File: config.mk
export PLATFORM = asap7
export DESIGN_NAME = stream_calculator
export DESIGN_NICKNAME = d
export VERILOG_FILES = /design/src/rtl/calc_pkg.sv /design/src/rtl/calc_alu.sv /design/src/rtl/stream_calculator.sv
export SDC_FILE = /design/constraint.sdc
export NUM_CORES = 1
export LEC_CHECK = 0
export ABC_CLOCK_PERIOD_IN_PS = 590
export BUFFER_PORTS_ARGS = -buffer_cell BUFx2_ASAP7_75t_R
export CAP_MARGIN = 0
export CORE_MARGIN = 1
export CORE_UTILIZATION = 35
export CORNER = BC
export DETAILED_ROUTE_END_ITERATION = 8
export PLACE_DENSITY_LB_ADDON = 0.3
export SYNTH_ARGS = -nofsm -noshare
export SYNTH_HDL_FRONTEND = slang
export SYNTH_SLANG_ARGS = --single-unit
File: constraint.sdc
# times in ps, capacitances in fF
create_clock -name clk -period 590 [get_ports clk]
set_input_delay 29.5 -clock clk [delete_from_list [all_inputs] [get_ports clk]]
set_output_delay 29.5 -clock clk [all_outputs]
set_load 0.5 [all_outputs]
File: src/rtl/calc_pkg.sv
// Shared opcode and FSM state encodings for the stream calculator family.
package calc_pkg;

    typedef enum logic [1:0] {
        OP_ADD = 2'd0,
        OP_SUB = 2'd1,
        OP_EQL = 2'd2,
        OP_CLR = 2'd3
    } op_e;

    typedef enum logic [1:0] {
        S_IDLE      = 2'd0,
        S_HAVE_ACC  = 2'd1,
        S_WAIT_OPND = 2'd2,
        S_RESULT    = 2'd3
    } state_e;

endpackage

File: src/rtl/calc_alu.sv
// Combinational unsigned add/subtract with carry/borrow detection and optional clamping.
module calc_alu
    import calc_pkg::*;
#(
    parameter int unsigned WIDTH    = 8,
    parameter bit          SATURATE = 1'b0
) (
    input  logic [WIDTH-1:0] a,
    input  logic [WIDTH-1:0] b,
    input  op_e              op,
    output logic [WIDTH-1:0] y,
    output logic             ovf
);

    localparam int unsigned XW = WIDTH + 1;

    logic [XW-1:0] sum_c;
    logic [XW-1:0] diff_c;

    // One extra bit holds the carry (add) or borrow (sub).
    always_comb begin
        sum_c  = XW'(a) + XW'(b);
        diff_c = XW'(a) - XW'(b);
        y      = a;
        ovf    = 1'b0;
        case (op)
            OP_ADD: begin
                ovf = sum_c[WIDTH];
                y   = (SATURATE && sum_c[WIDTH]) ? {WIDTH{1'b1}} : sum_c[WIDTH-1:0];
            end
            OP_SUB: begin
                ovf = diff_c[WIDTH];
                y   = (SATURATE && diff_c[WIDTH]) ? {WIDTH{1'b0}} : diff_c[WIDTH-1:0];
            end
            default: begin
                y   = a;
                ovf = 1'b0;
            end
        endcase
    end

endmodule

File: src/rtl/stream_calculator.sv
// Token-stream accumulate/add/subtract calculator with valid/ready on both sides.
module stream_calculator
    import calc_pkg::*;
#(
    parameter int unsigned WIDTH    = 8,
    parameter bit          SATURATE = 1'b0,
    parameter bit          CHAIN    = 1'b0
) (
    input  logic             clk,
    input  logic             reset,
    input  logic [WIDTH-1:0] in_data,
    input  logic             in_is_op,
    input  logic             in_valid,
    output logic             in_ready,
    output logic [WIDTH-1:0] out_data,
    output logic             out_overflow,
    output logic             out_valid,
    input  logic             out_ready,
    output logic             err
);

    state_e           state_q, state_d;
    logic [WIDTH-1:0] acc_q, acc_d;
    op_e              pend_op_q, pend_op_d;
    logic             ovf_q, ovf_d;
    logic [WIDTH-1:0] out_data_q, out_data_d;
    logic             out_ovf_q, out_ovf_d;
    logic             out_valid_q, out_valid_d;
    logic             err_q, err_d;

    op_e              tok_op_c;
    logic [WIDTH-1:0] alu_y_c;
    logic             alu_ovf_c;

    assign tok_op_c = op_e'(in_data[1:0]);

    calc_alu #(
        .WIDTH    (WIDTH),
        .SATURATE (SATURATE)
    ) u_alu (
        .a   (acc_q),
        .b   (in_data),
        .op  (pend_op_q),
        .y   (alu_y_c),
        .ovf (alu_ovf_c)
    );

    // Ready is decoded straight from the state register; only a pending result stalls input.
    assign in_ready     = (state_q != S_RESULT);
    assign out_data     = out_data_q;
    assign out_overflow = out_ovf_q;
    assign out_valid    = out_valid_q;
    assign err          = err_q;

    // Next-state and register updates; in_valid implies acceptance outside S_RESULT.
    always_comb begin
        state_d     = state_q;
        acc_d       = acc_q;
        pend_op_d   = pend_op_q;
        ovf_d       = ovf_q;
        out_data_d  = out_data_q;
        out_ovf_d   = out_ovf_q;
        out_valid_d = out_valid_q;
        err_d       = 1'b0;
        case (state_q)
            S_IDLE: begin
                if (in_valid) begin
                    if (!in_is_op) begin
                        acc_d   = in_data;
                        ovf_d   = 1'b0;
                        state_d = S_HAVE_ACC;
                    end else if (tok_op_c != OP_CLR) begin
                        err_d = 1'b1;
                    end
                end
            end
            S_HAVE_ACC: begin
                if (in_valid) begin
                    if (!in_is_op) begin
                        err_d = 1'b1;
                    end else begin
                        case (tok_op_c)
                            OP_ADD, OP_SUB: begin
                                pend_op_d = tok_op_c;
                                state_d   = S_WAIT_OPND;
                            end
                            OP_EQL: begin
                                out_data_d  = acc_q;
                                out_ovf_d   = ovf_q;
                                out_valid_d = 1'b1;
                                state_d     = S_RESULT;
                            end
                            default: begin
                                acc_d   = '0;
                                ovf_d   = 1'b0;
                                state_d = S_IDLE;
                            end
                        endcase
                    end
                end
            end
            S_WAIT_OPND: begin
                if (in_valid) begin
                    if (!in_is_op) begin
                        acc_d   = alu_y_c;
                        ovf_d   = ovf_q | alu_ovf_c;
                        state_d = S_HAVE_ACC;
                    end else begin
                        case (tok_op_c)
                            OP_ADD, OP_SUB: pend_op_d = tok_op_c;
                            OP_EQL:         err_d     = 1'b1;
                            default: begin
                                acc_d   = '0;
                                ovf_d   = 1'b0;
                                state_d = S_IDLE;
                            end
                        endcase
                    end
                end
            end
            S_RESULT: begin
                if (out_ready) begin
                    out_valid_d = 1'b0;
                    ovf_d       = 1'b0;
                    if (CHAIN) begin
                        state_d = S_HAVE_ACC;
                    end else begin
                        acc_d   = '0;
                        state_d = S_IDLE;
                    end
                end
            end
            default: begin
                state_d = S_IDLE;
            end
        endcase
    end

    // State and datapath registers with synchronous reset.
    always_ff @(posedge clk) begin
        if (reset) begin
            state_q     <= S_IDLE;
            acc_q       <= '0;
            pend_op_q   <= OP_ADD;
            ovf_q       <= 1'b0;
            out_data_q  <= '0;
            out_ovf_q   <= 1'b0;
            out_valid_q <= 1'b0;
            err_q       <= 1'b0;
        end else begin
            state_q     <= state_d;
            acc_q       <= acc_d;
            pend_op_q   <= pend_op_d;
            ovf_q       <= ovf_d;
            out_data_q  <= out_data_d;
            out_ovf_q   <= out_ovf_d;
            out_valid_q <= out_valid_d;
            err_q       <= err_d;
        end
    end

endmodule

==> results of run 1 <==
[report_power, final]
group          internal (mW)  leakage, nW  switching, mW  total, mW
combinational         0.0283         16.9         0.0275     0.0557
sequential            0.0649         3.94        0.00435     0.0692
clock                0.00803        0.179         0.0217     0.0298
[cell families (layout without fill, tap and decap cells)]
| logic type | Yosys count | after routing | share of synthesized area |
|---|---|---|---|
| and+or+nand+nor | 74 | 74 | 0.229 |
| DFF | 24 | 24 | 0.233 |
| adders and majority gates | 8 | 8 | 0.0398 |
| xor gates and xnor gates | 13 | 13 | 0.0704 |
| AOI/OAI and AO/OA | 78 | 78 | 0.327 |
| buffers and inverters | 52 | 66 | 0.101 |
[through the flow]
| step | setup WS (ps) | util | instance area (um^2) |
|---|---|---|---|
| floorplan | 359 | - | 30.0 |
| global placement | 341 | 0.382 | 32.4 |
| detailed placement | 340 | 0.382 | 32.4 |
| CTS | 339 | 0.386 | 32.7 |
| global route | 326 | 0.387 | 32.8 |
| finish | 337 | 0.387 | 32.8 |
[final cells by class]
type / instances / share of cell area
clock buffer: 3 / 0.00666
clock inverter: 1 / 0.00222
inverter: 36 / 0.0502
multi-input combinational: 173 / 0.610
sequential: 24 / 0.213
tap: 68 / 0.0604
timing repair buffer: 26 / 0.0578
[placed cells by master (no fill, tap or decap), types with 8 or more instances in the layout]
master                count
AND2x2_ASAP7_75t_R       16
AND3x1_ASAP7_75t_R       13
AO21x1_ASAP7_75t_R       17
BUFx2_ASAP7_75t_R        29
DFFHQNx1_ASAP7_75t_R     24
INVx1_ASAP7_75t_R        35
NAND2x1_ASAP7_75t_R       9
OA211x2_ASAP7_75t_R      16
OA21x2_ASAP7_75t_R        8
OR2x2_ASAP7_75t_R         8
OR3x1_ASAP7_75t_R        16
XNOR2x2_ASAP7_75t_R       8
[registers in the layout, summed over array words and instances, names as in the netlist]
| name | cells |
|---|---|
| out_valid | 1 |
| acc_q | 8 |
| err | 1 |
| ovf_q | 1 |
| pend_op_q | 2 |
| state_q | 2 |
| out_overflow | 1 |
| out_data | 8 |
[timing repair]
action / CTS / global route
endpoints found under the setup margin: 0 / 0
hold buffers: 1 / 1
endpoints found under the hold margin: 1 / 1
resized for setup: 0 / 0
[per-layer routing]
metal	track usage	vias up
M7	0	-
M6	0	0
M5	0.0111	0
M4	0.0161	20
M3	0.128	104
M2	0.147	1248
M1	-	901
[worst register-to-register path: cells and delay by family (launching register included)]
family | cells | stage delay (ps)
AO/OA/AOI/OAI | 5 | 135
flip-flops | 1 | 65
buffers and inverters | 1 | 43
[how the worst max path moves through the flow]
| stage | depth (start not counted) | start | to | slack, ps |
|---|---|---|---|---|
| 2_1_floorplan | 9 | acc_q[1] | ovf_q | 359 |
| 3_3_place_gp | 6 | state_q[1] | acc_q[2] | 341 |
| 3_5_place_dp | 6 | state_q[1] | acc_q[2] | 340 |
| 4_1_cts | 6 | state_q[1] | acc_q[6] | 339 |
| 5_1_grt | 6 | state_q[1] | acc_q[6] | 326 |
| 6_report | 6 | state_q[1] | acc_q[6] | 337 |
==> results by stage, run 1 <==
Logic synthesis:
- After synthesis the netlist holds a flip-flop and latch count of 24.
- The mean instance size in the synthesized netlist is 0.121 um^2.
- The post-synthesis async set-or-reset flop share is 0.
- The share of the synthesized area in the top cell type is 0.233.
- The number of different library cells used by synthesis comes to 41.
- The number of warning messages in the yosys log is 1.
- For this run, the register share of the synthesized area comes to 0.233.
- Synthesis produced a netlist with a net count of 264.
- The synthesized netlist occupies a cell area of 30.0 um^2.
- Among all flip-flop cells after synthesis, the most frequent one is DFFHQNx1_ASAP7_75t_R.
- Yosys instantiated no cell more often than INVx1_ASAP7_75t_R.
- In the post-synthesis netlist, the biggest area contributors are DFFHQNx1_ASAP7_75t_R, OA211x2_ASAP7_75t_R, INVx1_ASAP7_75t_R.
- Sorting the synthesized cells by how often they occur yields INVx1_ASAP7_75t_R, DFFHQNx1_ASAP7_75t_R, AO21x1_ASAP7_75t_R.
- The synthesized design spends more area on one cell type than any other, namely DFFHQNx1_ASAP7_75t_R.
- Counting every instance in the synthesized netlist gives 249.

Die:
- The die is 11.3 um tall.
- Pin placement for this block handled 25 I/O pins.
- The site row count is 34.
- In this run the horizontal extent of the chip is 11.3 um.
- For this configuration, the core starts out at a cell density of 0.354.
- The area of the die is 127 um^2.
- The core box area is 84.8 um^2.

Route:
- The pre-antenna-repair detailed-routing pass consisted of 3 iterations.
- The uppermost signal routing layer after detailed routing is M5.
- The total M3 wirelength after detailed routing is 318 um.
- The M4 layer wire length in the routed design is 41 um.
- The ratio of routed vias to standard cells is 6.87.
- For this block, the routed nets add up to 635 um of wire.
- The residual DRC count is 0.
- In this run the remaining antenna-violating nets after routing total 0.
- The detailed router put a total of 261 um of wire on M2.
- For this block, the via count after detailed routing is 2,273.
- After detailed routing, the average wire length per cell comes to 1.92 um.
- The number of DRC markers in iteration 0 is 27.

Clocking:
- The number of setup buffers added after CTS is 0.
- The total number of H-tree levels is 1.
- The clock-pin slew of the registers on the worst-case setup and hold paths is 36 ps.
- The later pin in the worst-skew pair is clocked with a latency of 39 ps.
- The clock net in this run drives a total of 24 sinks.
- The clock tree buffer depth is 2.
- TritonCTS built the clock tree.
- The clock root buffer is BUFx2_ASAP7_75t_R.
- The number of clock buffers inserted by TritonCTS is 3.

Critical path:
- The library cell contributing the largest single delay on the critical path is DFFHQNx1_ASAP7_75t_R.
- The largest stage delay on the critical path is 65 ps.
- The buffer and inverter count on the worst path is 1.
- The capturing element type of the critical path is a flop.
- The worst register-to-register path begins at state_q[1].
- STA puts the critical path data arrival time at 282 ps.
- The depth of the worst register-to-register path is 6.
- For flop-to-flop paths, the worst setup slack is 337 ps.
- The type of origin of the critical path is a flop.
- The worst setup path is of the flop to flop kind.
- The largest delay contributor family on the critical path is compound AO/OA/AOI/OAI gates.
- In this run the worst path has a maximum fanout of 14.
- In this run the critical register-to-register path is captured at acc_q[6].
- At the worst endpoint, the required time is 618 ps.
- Traced cell by cell, the critical path runs through INVx1 > AO32x2 > OAI21x1 > AOI221x1 > AO221x1 > AOI21x1.

GRT:
- After global routing the overflow that remains totals 0.
- Across every metal layer, demand over resource in global routing totals 0.0626.
- The number of global-route vias before repair was 2,084.
- The first global-routing pass estimated 1.02 mm of wire.
- Entering global routing, the biggest net connects 25 pins.

STA:
- Of the available clock period, the critical path in the final layout requires 0.429.
- The number of hold violations in the final report is 0.
- Setup violations remaining at the end of the flow were counted as 0.
- Hold is met by 7.26 ps.
- The total count of max-transition violations in the final report is 0.
- At the pin with the least slew margin, the transition time is 109 ps.
- The fmax is 3950 MHz.
- For the final database, setup skew stands at 4.59 ps.
- The time the final worst path needs with I/O delays and setup is 253 ps.
- The total negative slack is 0 ps.
- Setup repair after global routing left no endpoint under its margin.
- Headroom to the max-slew limit came out at 0.659.

Job:
- Across the run, the number of max-cap violations was 0.

Layout:
- The share of final-layout standard cells stronger than drive strength 1 is 0.403.
- The area growth from synthesis to layout is 9.33%.
- The final layout contains 279 nets.
- The layout filler cell count is 446.
- The area taken by flip-flops and latches is 7.00 um^2.
- The final non-filler cell total is 331.
- The count of antenna diodes in the layout is 0.
- The area taken by multi-input logic gates is 20.0 um^2.

Power and ir drop:
- The post-route total power is 0.155 mW.
- The analysis attributes to cell leakage a power of 21.0 nW.
- The power density over cell area is 4710 nW/um^2.
- Across the VDD grid, the largest voltage drop is 1.23 mV.

Place:
- The post-detailed-placement half-perimeter wirelength is 485 um.
- The count of buffers from port buffering is 24.
- The placer's final routability congestion estimate is 0.550.
- The number of placed instances, taps included is 325.

Worst hold path:
- The worst hold path class is primary input to flop.
- The worst hold path begins at out_ready.
- Along the worst hold path, the cell count comes to 3.
- The worst hold path terminates at out_valid.

Run status:
- The flow ran to the end, and the final reports show no timing, DRC or antenna violations.
Power figures use the tool's default switching activity.
==> run 2, diff against run 1 <==
--- a/config.mk
+++ b/config.mk
@@ -5,7 +5,8 @@
 export SDC_FILE = /design/constraint.sdc
 export NUM_CORES = 1
 export LEC_CHECK = 0
-export ABC_CLOCK_PERIOD_IN_PS = 590
+export ABC_AREA = 1
+export ABC_CLOCK_PERIOD_IN_PS = 210
 export BUFFER_PORTS_ARGS = -buffer_cell BUFx2_ASAP7_75t_R
 export CAP_MARGIN = 0
 export CORE_MARGIN = 1
==> constraint.sdc (replaced) <==
# times in ps, capacitances in fF
create_clock -name clk -period 210 [get_ports clk]
set_input_delay 10.5 -clock clk [delete_from_list [all_inputs] [get_ports clk]]
set_output_delay 10.5 -clock clk [all_outputs]
set_load 0.5 [all_outputs]
==> run 2 against run 1 <==
- combinational power rose to 6.1 times the previous value
- synthesized cell count up 21%
- synthesized area is 9.8% higher
- utilization increased by 3.9 points
- setup slack lost 330 ps
- die area is 8.0% higher
- sequential share of layout area fell by 3.2 points
- routed wire length is 2.8% higher
- cell count rose by 27%
- critical path depth up 6
- first-iteration DRC count fell by 7.4%
- cell area grew 19%
- critical path type unchanged
- critical endpoint unchanged
==> results by stage, run 2 <==
Route:
- The total iterations of the first detailed-routing run is 4.
- The post-detailed-route wirelength per cell is 1.55 um.
- The final wirelength is 653 um.
- For this block, wires on M2 add up to 299 um.
- The residual DRC count is 0.
- The residual antenna-violating net count after detailed routing is 0.
- After the first detailed-routing iteration, the DRC count stood at 25.
- The total M3 wirelength after detailed routing is 304 um.
- The via total after detailed routing is 2,519.
- The ratio of routed vias to standard cells is 5.97.
- The M4 layer wire length in the routed design is 39 um.

Clocking:
- The clock root buffer is BUFx2_ASAP7_75t_R.
- The source-to-sink clock delay at the later pin of the worst-skew pair is 38 ps.
- CTS built an H-tree with a depth of 1.
- Clock-pin slew was measured on the worst setup and hold paths at 33 ps.
- The clock tree buffer depth is 2.
- The CTS tree is done.
- The clock net sink count is 24.
- In this run, CTS created clock tree buffers numbering 3.

Logic synthesis:
- For this run, the number of Yosys warnings is 1.
- NAND2x1_ASAP7_75t_R is the most common cell in the netlist.
- Of the post-synthesis cell area, the dominant cell type holds 0.212.
- The count of distinct cell types in the synthesized netlist is 32.
- The mean instance size in the synthesized netlist is 0.109 um^2.
- After synthesis, the most frequently instantiated cells are NAND2x1_ASAP7_75t_R, INVx1_ASAP7_75t_R, NOR2x1_ASAP7_75t_R.
- The gate count after technology mapping is 302.
- The flip-flop cell with the highest count after synthesis is DFFHQNx1_ASAP7_75t_R.
- The number of nets produced by synthesis is 317.
- The synthesized netlist occupies a cell area of 33.0 um^2.
- The number of flip-flops and latches in the synthesized netlist is 24.
- The part of the Yosys area used for sequential elements is 0.212.
- The post-synthesis async set-or-reset flop share is 0.
- The largest area contributor in the synthesized netlist is DFFHQNx1_ASAP7_75t_R.
- By area the synthesized netlist is led by DFFHQNx1_ASAP7_75t_R, NAND2x1_ASAP7_75t_R, AOI21x1_ASAP7_75t_R.

Critical path:
- In this run the worst setup path begins at acc_q[0].
- The maximum fanout along the worst path is 2.
- The type of the worst setup path is flop to flop.
- The number of cells on the worst reg-to-reg path is 12.
- STA classifies the critical path endpoint as a flop.
- Data on the critical path is required at its endpoint by 238 ps.
- The arrival time at the worst endpoint is 231 ps.
- The type of origin of the critical path is a flop.
- In this run the critical register-to-register path is launched from acc_q[0].

GRT:
- The number of global-route vias before repair came to 2,375.
- The first global-routing pass estimated 1.07 mm of wire.
- Entering global routing, the biggest net connects 19 pins.
- Summed over all layers, the global routing overflow is 0.
- For this run, the total global-route usage over all layers was measured as 0.0586.

STA:
- The transition time at the pin with the least slew margin is 63.5 ps.
- The worst path in the final design needs a cycle of 203 ps, including I/O delays and setup.
- Setup violations remaining at the end of the flow were counted as 0.
- The number of hold violations in the final report was 0.
- Setup repair after global routing could not meet its margin everywhere.
- The total negative slack is 0 ps.
- Headroom to the max-slew limit came out at 0.802.
- The final worst-path setup slack is 7.35 ps.
- Based on the critical path, the design can be clocked at up to 4930 MHz.
- The total count of max-transition violations in the final report is 0.
- The clock skew is 4.28 ps.
- The final hold slack is 1.50 ps.
- In the finished design, the share of the clock period the worst path needs comes to 0.965.

Die:
- The floorplan has 35 rows.
- The initial utilization of the core area, before any placement, comes to 0.361.
- For this design the top-level I/O count stands at 25.
- The horizontal die dimension is 11.7 um.
- The area of the die is 137 um^2.
- The total area inside the core boundary comes to 91.3 um^2.
- The die is 11.7 um tall.

Power and ir drop:
- Power spread over the standard cell area amounts to 16,500 nW/um^2.
- In this run the static leakage power is 25.7 nW.
- The worst-case IR drop observed on VDD is 4.56 mV.

Place:
- The placer's final routability congestion estimate is 0.586.
- The number of placed instances, taps included is 408.
- Prior to clock tree synthesis, the placed netlist has a worst setup slack of 3.42 ps.
- The count of buffers from port buffering is 24.
- The post-detailed-placement half-perimeter wirelength is 553 um.

Layout:
- The net count of the finished layout is 368.
- The most common cell after layout, fill and taps aside is NAND2x1_ASAP7_75t_R.
- The number of antenna diodes in the final layout is 0.
- The share of final-layout standard cells stronger than drive strength 1 is 0.352.
- Summing all multi-input logic gate instances after layout gives 22.2 um^2.
- The layout-stage area growth over the synthesis result is 18.0%.
- The area taken by flip-flops and latches is 7.04 um^2.
- The final design utilization is 0.426.
- The final non-filler cell total is 422.
- The layout filler cell count is 526.
- In the layout the commonest cells are NAND2x1_ASAP7_75t_R, INVx1_ASAP7_75t_R, BUFx2_ASAP7_75t_R.

Worst hold path:
- The worst hold path was traced through 3 stages.
- The startpoint identified for the worst hold timing path is reset.
- The worst hold path class is primary input to flop.

Job:
- The max-cap check violation count is 0.

Run status:
- The flow ran to the end, and the final reports show no timing, DRC or antenna violations.
-- run 2: cell types whose count changed in the layout (fill, tap and decap cells not counted), moves of 9 or more --
cell | previous run | this run
NAND2x1_ASAP7_75t_R | 9 | 49
NOR2x1_ASAP7_75t_R | 2 | 27
BUFx3_ASAP7_75t_R | 0 | 23
OAI21x1_ASAP7_75t_R | 4 | 22
AOI21x1_ASAP7_75t_R | 5 | 22
OR3x1_ASAP7_75t_R | 16 | 0
INVx1_ASAP7_75t_R | 35 | 46
AND3x1_ASAP7_75t_R | 13 | 3
INVx2_ASAP7_75t_R | 0 | 10
AND2x2_ASAP7_75t_R | 16 | 7
-- run 2: metal layers --
metal,part of all wire,vias up,global-route usage
M7,0,-,0
M6,0,0,0
M5,0.017,0,0.0137
M4,0.060,12,0.00735
M3,0.47,82,0.110
M2,0.46,1354,0.153
M1,-,1071,-
-- run 2: repair_timing --
action	4_1_cts	5_1_grt
hold buffers	7	0
endpoints found under the setup margin	0	7
setup buffers	0	3
hold endpoints to repair	9	0
resized for setup	0	4
-- run 2: cell type report --
class	instances	share of cell area
Tap cell	70	0.0525
Multi-Input combinational cell	210	0.571
Sequential cell	24	0.181
Clock buffer	4	0.00862
Timing Repair Buffer	55	0.114
Inverter	59	0.0734
-- run 2: power by group --
| group | internal [mW] | switching (mW) | total (mW) |
|---|---|---|---|
| registers | 0.200 | 0.0178 | 0.218 |
| clock network | 0.0310 | 0.0550 | 0.0861 |
| logic | 0.142 | 0.196 | 0.338 |
| total | 0.373 | 0.269 | 0.642 |
-- run 2: cells by family after synthesis --
kind of cell,after synthesis,share of synthesized area
AO/OA/AOI/OAI,98,0.331
buffers and inverters,68,0.114
AND/OR/NAND/NOR,100,0.287
XOR/XNOR,5,0.0243
adder cells (fa/ha/maj),7,0.0323
flip-flops,24,0.212
-- run 2: path summary, 6_finish.rpt --
check | end | slack [ps]
min | acc_q[3] | 1
min reg2reg | ovf_q | 41
max | acc_q[6] | 7
max reg2reg | acc_q[6] | 7
-- run 2: per-stage QoR --
stage / cell area, um^2 / power [mW]
after floorplan: 33.0 / 0.493
after global placement: 37.7 / 0.553
after detailed placement: 37.7 / 0.555
after CTS: 38.6 / 0.640
after global routing: 38.9 / 0.666
final: 38.9 / 0.642
-- run 2: worst max-delay path, cell delays in order, from the launching register on --
cell	delay, ps
DFFHQNx1_ASAP7_75t_R	44
NAND2x1_ASAP7_75t_R	18
INVx2_ASAP7_75t_R	9
FAx1_ASAP7_75t_R	16
INVx1_ASAP7_75t_R	12
AND2x2_ASAP7_75t_R	17
OAI21x1_ASAP7_75t_R	11
AOI21x1_ASAP7_75t_R	12
NAND2x1_ASAP7_75t_R	12
OAI21x1_ASAP7_75t_R	13
AOI21x1_ASAP7_75t_R	11
NAND2x1_ASAP7_75t_R	8
AOI21x1_ASAP7_75t_R	9
